<file path="config.mk">
export PLATFORM = asap7
export DESIGN_NAME = sar_search
export DESIGN_NICKNAME = d
export VERILOG_FILES = /design/src/rtl/sar_pkg.sv /design/src/rtl/sar_search_cmp.sv /design/src/rtl/sar_search.sv
export SDC_FILE = /design/constraint.sdc
export NUM_CORES = 1
export LEC_CHECK = 0
export ABC_CLOCK_PERIOD_IN_PS = 450
export BUFFER_PORTS_ARGS = -buffer_cell BUFx2_ASAP7_75t_R
export CORE_MARGIN = 1.5
export CORE_UTILIZATION = 57
export CORNER = WC
export CTS_BUF_LIST = BUFx4_ASAP7_75t_R BUFx8_ASAP7_75t_R
export DETAILED_ROUTE_END_ITERATION = 10
export HOLD_SLACK_MARGIN = 2.0
export PLACE_DENSITY = 0.87
export SLEW_MARGIN = 10
export SYNTH_ARGS = -nofsm -noshare
export SYNTH_HDL_FRONTEND = slang
export SYNTH_SLANG_ARGS = --single-unit
</file>
<file path="constraint.sdc">
# times in ps, capacitances in fF
create_clock -name clk -period 450 [get_ports clk]
set_input_delay 0 -clock clk [delete_from_list [all_inputs] [get_ports clk]]
set_output_delay 0 -clock clk [all_outputs]
set_load 1 [all_outputs]
</file>
<file path="src/rtl/sar_pkg.sv">
// Shared constants for the successive-approximation search engine:
// FSM state encodings and the step-counter width helper.
package sar_pkg;

    localparam logic [1:0] IDLE   = 2'd0;
    localparam logic [1:0] SEARCH = 2'd1;
    localparam logic [1:0] DONE   = 2'd2;

    // A search takes at most n compares, so the counter must hold 0..n.
    function automatic int steps_width(input int n);
        return $clog2(n + 1);
    endfunction

endpackage

</file>
<file path="src/rtl/sar_search_cmp.sv">
// Parameterised unsigned magnitude comparator, purely combinational.
module sar_search_cmp #(
    parameter int N = 4
) (
    input  logic [N-1:0] A,
    input  logic [N-1:0] B,
    output logic         A_gt_B,
    output logic         A_eq_B,
    output logic         A_lt_B
);

    assign A_gt_B = (A > B);
    assign A_eq_B = (A == B);
    assign A_lt_B = (A < B);

endmodule

</file>
<file path="src/rtl/sar_search.sv">
// Binary search for a latched target, one magnitude compare per cycle.
// The comparator's gt/eq flags decide each trial bit, MSB first.
module sar_search
    import sar_pkg::*;
#(
    parameter  int N  = 4,
    localparam int SW = steps_width(N)
) (
    input  logic          clk,
    input  logic          rst,
    input  logic          start,
    input  logic [N-1:0]  target,
    output logic [N-1:0]  trial,
    output logic [N-1:0]  result,
    output logic          busy,
    output logic          done,
    output logic [SW-1:0] steps
);

    localparam int IW = (N > 1) ? $clog2(N) : 1;
    localparam logic [N-1:0] FIRST_TRIAL = N'(1) << (N - 1);
    localparam logic [IW-1:0] TOP_IDX = IW'(N - 1);

    logic [1:0]    state;
    logic [N-1:0]  tgt_q;
    logic [IW-1:0] idx;
    logic          cmp_gt;
    logic          cmp_eq;
    logic          cmp_lt_unused;
    logic [N-1:0]  cleared;
    logic [N-1:0]  advanced;

    sar_search_cmp #(.N(N)) u_cmp (
        .A      (trial),
        .B      (tgt_q),
        .A_gt_B (cmp_gt),
        .A_eq_B (cmp_eq),
        .A_lt_B (cmp_lt_unused)
    );

    // Resolve the bit under test, then tentatively set the next lower bit.
    always_comb begin
        cleared = trial;
        if (cmp_gt) begin
            cleared[idx] = 1'b0;
        end
        advanced = cleared;
        if (idx != '0) begin
            advanced[idx - 1'b1] = 1'b1;
        end
    end

    always_ff @(posedge clk or posedge rst) begin
        if (rst) begin
            state  <= IDLE;
            tgt_q  <= '0;
            trial  <= '0;
            result <= '0;
            steps  <= '0;
            idx    <= TOP_IDX;
        end else begin
            case (state)
                IDLE: begin
                    if (start) begin
                        tgt_q <= target;
                        trial <= FIRST_TRIAL;
                        idx   <= TOP_IDX;
                        steps <= '0;
                        state <= SEARCH;
                    end
                end
                SEARCH: begin
                    steps <= steps + SW'(1);
                    if (cmp_eq) begin
                        result <= trial;
                        state  <= DONE;
                    end else if (idx == '0) begin
                        trial  <= cleared;
                        result <= cleared;
                        state  <= DONE;
                    end else begin
                        trial <= advanced;
                        idx   <= idx - 1'b1;
                    end
                end
                DONE: begin
                    state <= IDLE;
                end
                default: begin
                    state <= IDLE;
                end
            endcase
        end
    end

    assign busy = (state == SEARCH);
    assign done = (state == DONE);

endmodule

</file>
# Yosys cells after proc, flatten, opt, wreduce, memory -nomap -nowiden

Cells that the tools add are included.

Bits in registers: 19
Bits in latches: 0
RAM bits: 0
ROM bits: 0
Input bits: 7
Output and inout bits: 13
Logic and storage cells: 58
Memories: 0

Add/subtract/negate cells: 2
Multiply operators: 0
Divide/modulo/power cells: 0
Order comparisons: 5
Equality and inequality tests: 7
Shifts and indexed selects: 0
Mux-type cells: 22
Bitwise gates (word level): 3
Reductions and logical operators: 13

Operators by type and width:

| operator            | number |
|---|---|
| $mux 4              | 7 |
| $mux 2              | 6 |
| $pmux 2 s2          | 2 |
| $pmux 4 s2          | 1 |
| $reduce_and 2->1    | 4 |
| $lt 2x3->1 const B  | 2 |
| $ne 2x2->1 const B  | 3 |
| $pmux 3 s2          | 1 |
| $reduce_bool 2->1   | 3 |
| $and 4x4->4         | 1 |
| $demux 1 s2         | 2 |
| $eq 4x4->1          | 1 |
| $ge 2x1->1 const B  | 2 |
| $gt 4x4->1          | 1 |
| $logic_not 2->1     | 2 |
| $not 4->4           | 1 |
| $or 4x4->4          | 1 |
| $reduce_and 4->1    | 1 |
| $add 3x1->3 const B | 1 |
| $mux 3              | 1 |
| $ne 3x1->1 const B  | 1 |
| $reduce_and 3->1    | 1 |
| $eq 2x1->1 const B  | 1 |
| $eq 2x2->1 const B  | 1 |
| 3 further kinds     | 5 |

# Depth between registers and ports, before layout

Gate-level depths: netlist of run 1.

Depth in word-level cells: 12
Mapped depth: 7
Depth with buffers taken out: 6

# Hierarchy

Synthesis of run 1 repeated with hierarchy kept, for this count alone.

Cell total of the unflattened synthesis: 117
Area, all modules: 15.411 sq um

Modules (own cells, without submodules):

| module         | instances | cells each | area each (sq um) | seq. area each (sq um) |
|---|---|---|---|---|
| sar_search     | 1         | 99         | 13.516            | 7.203 |
| sar_search_cmp | 1         | 18         | 1.895             | 0.000 |

# Least setup slack after synthesis of run 1

Ideal clock, no wire load.

Kind: flip-flop to flip-flop
From: register trial[1]
To: register trial[1]
Library setup time: 33.0 ps
Arrival time: 377.3 ps
Required time: 417.0 ps
Slack: 39.7 ps
Stages on the path, launching flop included: 7
Path buffers: 1
Clock period less this slack: 410.3 ps
Path through: DFFASRHQNx1 XOR2x1 OR4x1 NAND2x1 OR2x2 OA211x2 BUFx3

Word-level cells in the longest chain between the ends: 7
Elaborated cells between the ends (all ways): 11
Classes of those cells: 1 x order compare; 2 x eq/ne; 5 x mux; 2 x bitwise; 1 x reduce/logical

RTL lines:

| what                                             | RTL line         | source |
|---|---|---|
| start, declared                                  | sar_search.sv:13 | `output logic [N-1:0] trial,` |
| start signal, assigned                           | sar_search.sv:78 | `trial <= cleared;` |
| start signal, assigned                           | sar_search.sv:82 | `trial <= advanced;` |
| $gt 4x4->1 / $and 4x4->4 (equally long branches) | n/a              |  |
| $mux 4                                           | sar_search.sv:44 | `if (cmp_gt) begin` |
| $or 4x4->4 (no line)                             | n/a              |  |
| $mux 4                                           | sar_search.sv:48 | `if (idx != '0) begin` |
| $mux 4                                           | sar_search.sv:77 | `end else if (idx == '0) begin` |
| $mux 4                                           | sar_search.sv:74 | `if (cmp_eq) begin` |
| $pmux 4 s2                                       | sar_search.sv:62 | `case (state)` |

Several ways; a longest one is shown, not always the timed one. The select of a mux whose other input is x is not followed.
A chain may end at the register's enable or synchronous reset.

# Worst setup path in the final report of run 1

From: register tgt_q[0]
To: register result[3]

Word-level cells in the longest chain between the ends: 4
Elaborated cells between the ends (all ways): 7
Classes of those cells: 1 x order compare; 1 x eq/ne; 3 x mux; 2 x reduce/logical

RTL lines:

| what                   | RTL line             | source |
|---|---|---|
| start, declared        | sar_search.sv:25     | `logic [N-1:0] tgt_q;` |
| start signal, assigned | sar_search.sv:65     | `tgt_q <= target;` |
| $gt 4x4->1             | sar_search_cmp.sv:12 | `assign A_gt_B = (A > B);` |
| $mux 4                 | sar_search.sv:44     |  |
| $mux 4                 | sar_search.sv:77     |  |
| $mux 4                 | sar_search.sv:74     |  |
| end signal, assigned   | sar_search.sv:75     | `result <= trial;` |
| end signal, assigned   | sar_search.sv:79     | `result <= cleared;` |
| end, declared          | sar_search.sv:14     | `output logic [N-1:0] result,` |

Several ways; a longest one is shown, not always the timed one. The select of a mux whose other input is x is not followed.

==> results.toml, run 1 <==
[outcome]
status = "complete, no violations"

[layout]
final_common_cell = "BUFx2"
area_delta_synth_final_pct = 29.10
layout_common_cells = "BUFx2 (32), DFFASRHQNx1 (19), TIEHIx1 (19), INVx1 (17), AO21x1 (9)"
diodes = 0
fin_nets = 161
drive_above_1_share_pct = 42.48
fin_cells = 189

[setup_path]
cp_data_arrival_time_ps = 464
cp.required_ps = 496
end_kind = "flip-flop"
path_common_cell = "AO21x2"
cpLargestDelayFamily = "flip-flops"
critPathKind = "flip-flop to flip-flop"
cpPeakStageDelay_ps = 118
r2r_slack_ps = 31
crit_path_cell_trace = "XOR2x2, OR4x1, AO21x2, INVx5, AND2x2, AO21x2"
crit_path_max_fanout = 6
startpoint_type = "flip-flop"
crit_buf_inv = 1
cpMaxStageDelayCell = "DFFASRHQNx1"

[clock_tree]
cts_tree = "done"
clk_pin_slew_ps = 31
post-cts-setup-buffer-count = 0
h-tree-depth = 1
cts_hold_buffers = 11
clk_latency_ps = 73
cts_resized = 0
root_buffer = "BUFx4"
cts_buffers = 3
clock_sinks = 19
clock_path_buffers = 2

[timing]
rsz0062_at_grt = "no"
setup_viol = 0
fin_skew_ps = 3.940
slew_headroom_pct = 46.68
setup_slack_ps = 31.35
final-hold-violation-count = 0
fmax_mhz = 2389
finalSetupTns_ps = 0
tightest_slew_ps = 170.6
fin_crit_ps = 418.6
fin_crit_sh_pct = 93.03
slew_violations = 0
hold_ws_ps = 6.411

[placement]
dp_worst_setup_slack_ps = 34.98
gp_congestion = 0.4780
placedCellCount = 174
dp_hpwl_um = 220.6
port_buffers = 19

[power_and_ir_drop]
switching_share_pct = 38.02
p_comb_share_pct = 54.9
power.leakage_nw = 174.1
pwr-share-clk_pct = 10.1
net-switching-power_mw = 0.08990
p_seq_share_pct = 35.0
p_total_mw = 0.2365
power.density_nw_per_um2 = 12480
intPower_mw = 0.1464
ir_drop_v = 0.005759

[floorplan]
core_area_um2 = 24.41
rows = 18
die-area_um2 = 65.21
ioPinCount = 20
dieWidth_um = 8.075
start_util_pct = 60.15
fp.dieH_um = 8.075

[yosys]
synth_top_area_share_pct = 49.06
ys_seq_area_share_pct = 49.06
synth_cells = 102
ys_top_cells_by_area = "DFFASRHQNx1 (49%), AO21x1 (5.4%), INVx1 (5.1%)"
ys_async_sr_fraction_pct = 100.0
syn-cell-area_um2 = 14.68
synthAdderAreaFrac_pct = 0.8937
avgSynthCellArea_um2 = 0.1439
ys.warnings.count = 1
yosysTopAreaCell = "DFFASRHQNx1"
yosysUniqueCellTypes = 30
synth_ff_type = "DFFASRHQNx1"
synth_xor_area_share_pct = 4.469
ys_seq_elements = 19
synth_comb_area_leader = "compound AO/OA/AOI/OAI gates"
synth-compound-area-share_pct = 19.66
synth-simple-area-share_pct = 16.58

[global_routing]
grt.total_usage_pct = 5.574
grt_pass1_wl_um = 477
grt_pass1_vias = 1062
grt_max_degree = 16
grt-ovfl-total = 0

[drt]
vias = 1106
wl_um = 287
firstDrtPassIters = 2
drt_iter0_drc = 24
via_per_inst = 5.852
wl_per_cell_um = 1.519
drc = 0
ant_nets = 0

[hold_path]
hp-class = "input port to flip-flop"

[job]
drv_cap = 0
==> state kept, by name, summed over array words and instances, names as in the netlist <==
name	cells
idx	2
steps	3
trial	4
result	4
tgt_q	4
state	2
==> cell families after synthesis <==
| logic type | count (synthesis) |
|---|---|
| AOI/OAI and AO/OA | 27 |
| xor gates and xnor gates | 4 |
| adders and majority gates | 1 |
| buffers and inverters | 24 |
| DFF | 19 |
| other | 1 |
| and+or+nand+nor | 26 |
==> metal layers <==
metal | up-vias | track usage (%) | wire [um]
M1 | 411 | - | -
M2 | 574 | 11.25 | 92
M3 | 104 | 11.58 | 149
M4 | 17 | 1.798 | 33
M5 | 0 | 2.520 | 12
M6 | 0 | 0 | 0
M7 | - | 0 | 0
==> path summary, 6_finish.rpt <==
path	to	startpoint	cells past startpoint
min reg2reg	steps[0]	steps[0]	1
max in group asynchronous	state[1]	rst	5
max reg2reg	result[3]	tgt_q[0]	6
max	result[3]	tgt_q[0]	6
min	tgt_q[3]	target[3]	4
min in group asynchronous	idx[0]	rst	5
==> through the flow <==
step | cell area (um2) | utilization [%]
CTS | 18.95 | 77.66
global placement | 17.74 | 72.70
global route | 18.95 | 77.66
detailed placement | 17.74 | 72.70
floorplan | 15.47 | -
finish | 18.95 | 77.66
==> power by group through the flow <==
stage                     registers (mW)  clock network [mW]  logic (mW)
final                             0.0827              0.0239       0.130
after global routing              0.0839              0.0253       0.136
after CTS                         0.0825              0.0241       0.130
after detailed placement          0.0835                   0       0.127
after global placement            0.0828                   0       0.125
after floorplan                   0.0817                   0       0.109
==> synthesized netlist by cell type (2+ instances only) <==
cell         count
DFFASRHQNx1     19
INVx1           17
AO21x1           9
AND3x1           6
NAND2x1          6
OA21x2           6
AND2x2           4
OR2x2            4
INVx2            3
XOR2x2           3
AO21x2           2
AO32x1           2
AOI22x1          2
OA211x2          2
OR4x1            2
==> layout make-up <==
class	count	area, um2
Inverter	21	1.021
Multi-Input combinational cell	58	6.109
Clock buffer	4	0.4082
Tie cell	19	0.8311
Sequential cell	19	7.203
Timing Repair Buffer	32	2.333
Fill cell	122	5.453
Tap cell	36	1.050
==> worst reg2reg max path, delay by kind of cell (launching register included) <==
kind            cells  stage delay [ps]
compound gates      2               88
xor+xnor            1               52
buf+inv             1               19
flops               1              118
simple gates        2              114
Note: power is estimated with default switching activity, not from simulation.
==> inputs of run 2 (changes only) <==
BUFFER_PORTS_ARGS = unset   (was -buffer_cell BUFx2_ASAP7_75t_R)
CORE_UTILIZATION = 60   (was 57)
DONT_BUFFER_PORTS = 1   (was unset)
PLACE_DENSITY = 0.83   (was 0.87)
==> results.toml, run 2 (same netlist as run 1, synthesis figures left out) <==
[outcome]
status = "complete, no violations"

[setup_path]
r2r_start = "tgt_q[1]"
crit_buf_inv = 1
cp.required_ps = 499
cpMaxStageDelayCell = "DFFASRHQNx1"
crit_path_max_fanout = 6
startpoint_type = "flip-flop"
cpPeakStageDelay_ps = 114
path_depth = 6
r2r_slack_ps = 33
cp_data_arrival_time_ps = 466
crit_path_cell_trace = "XOR2x1, OR4x1, AO21x2, INVx5, AND2x4, AO22x2"
critPathKind = "flip-flop to flip-flop"
timing.rr.end = "result[0]"
rr_worst_depth = 6
cpLargestDelayFamily = "flip-flops"
end_kind = "flip-flop"

[global_routing]
grt.total_usage_pct = 6.305
grt_pass1_vias = 1002
use_m4_pct = 2.640
grt_max_degree = 16
grt_pass1_wl_um = 482
use_m2_pct = 12.44
busiest_layer = "M3"
grt-ovfl-total = 0
m3_usage_pct = 12.49

[layout]
drive_above_1_share_pct = 38.46
fillers = 102
layout_common_cells = "BUFx2 (22), DFFASRHQNx1 (19), TIEHIx1 (19), INVx1 (17), AO21x1 (9)"
fin_nets = 151
final_common_cell = "BUFx2"
reg_top3 = "result: 4 flops, tgt_q: 4 flops, trial: 4 flops"
diodes = 0
area_delta_synth_final_pct = 23.73

[clock_tree]
h-tree-depth = 1
post-cts-setup-buffer-count = 0
cts_resized = 0
cts_buffers = 3
clk_latency_ps = 73
root_buffer = "BUFx4"
clk_pin_slew_ps = 30
clock_path_buffers = 2
clock_sinks = 19
cts_hold_buffers = 18
cts_tree = "done"

[floorplan]
dieWidth_um = 7.946
fp.dieH_um = 7.946
start_util_pct = 65.09
core_area_um2 = 22.56
rows = 17
ioPinCount = 20
die-area_um2 = 63.14

[timing]
fmax_mhz = 2395
rsz0062_at_grt = "no"
setup_viol = 0
setup_slack_ps = 32.51
finalSetupTns_ps = 0
hold_ws_ps = 7.489
slew_headroom_pct = 65.38
fin_crit_ps = 417.5
final-hold-violation-count = 0
tightest_slew_ps = 110.8
slew_violations = 0
fin_skew_ps = 3.886
fin_crit_sh_pct = 92.77

[hold_path]
hold_end = "tgt_q[1]"
whs_path_depth = 4
hp-class = "input port to flip-flop"
min_from = "target[1]"

[drt]
wl_per_cell_um = 1.644
via_per_inst = 6.119
drt_iter0_drc = 27
vias = 1083
ant_nets = 0
wl_um = 291
firstDrtPassIters = 2
drc = 0

[power_and_ir_drop]
ir_drop_v = 0.006248
power.density_nw_per_um2 = 12820
power.leakage_nw = 160.7
p_total_mw = 0.2329

[placement]
dp_hpwl_um = 214.2
gp_congestion = 0.4796
dp_worst_setup_slack_ps = 38.41
port_buffers = 0

[job]
drv_cap = 0
run 2: changes by cell type in the layout (fill, tap and decap cells not counted), sizes merged:
cell,delta
BUF,-10
run 2: area by class of cell:
cell class / instances / area, um2 / area share [%]
Tie cell: 19 / 0.8311 / 4.575
Clock buffer: 4 / 0.4082 / 2.247
Multi-Input combinational cell: 58 / 6.109 / 33.63
Inverter: 21 / 1.021 / 5.618
Timing Repair Buffer: 22 / 1.604 / 8.828
Tap cell: 34 / 0.9914 / 5.457
Sequential cell: 19 / 7.203 / 39.65
run 2: layer usage:
| metal | vias up | wire length, um |
|---|---|---|
| M3 | 91 | 144 |
| M4 | 17 | 44 |
| M2 | 584 | 83 |
| M7 | - | 0 |
| M1 | 391 | - |
| M6 | 0 | 0 |
| M5 | 0 | 18 |
run 2: worst max path at each step:
| stage | startpoint | end | slack [ps] |
|---|---|---|---|
| 6_report | tgt_q[1] | result[0] | 33 |
| 5_1_grt | tgt_q[2] | result[0] | 27 |
| 4_1_cts | tgt_q[1] | result[0] | 38 |
| 3_5_place_dp | tgt_q[1] | result[0] | 38 |
| 3_3_place_gp | tgt_q[1] | result[0] | 46 |
| 2_1_floorplan | trial[1] | trial[1] | 40 |
run 2: worst min-delay path: cells and delay by family:
| family | cells | cell delay, ps |
|---|---|---|
| and+or+nand+nor | 1 | 33 |
| buffers and inverters | 2 | 50 |
| AOI/OAI and AO/OA | 1 | 23 |
run 2: report_power, final:
group	switching, mW	internal, mW	leakage (nW)
clock	0.0113	0.0125	6.60
sequential	0.0162	0.0656	45.3
combinational	0.0617	0.0653	109
total	0.0893	0.143	161
run 2: per-stage QoR:
stage                     instances  area [um2]  utilization (%)
after floorplan                 120       15.47                -
after global placement          155       16.45            72.92
after detailed placement        155       16.45            72.92
after CTS                       177       18.17            80.54
after global routing            177       18.17            80.54
final                           177       18.17            80.54
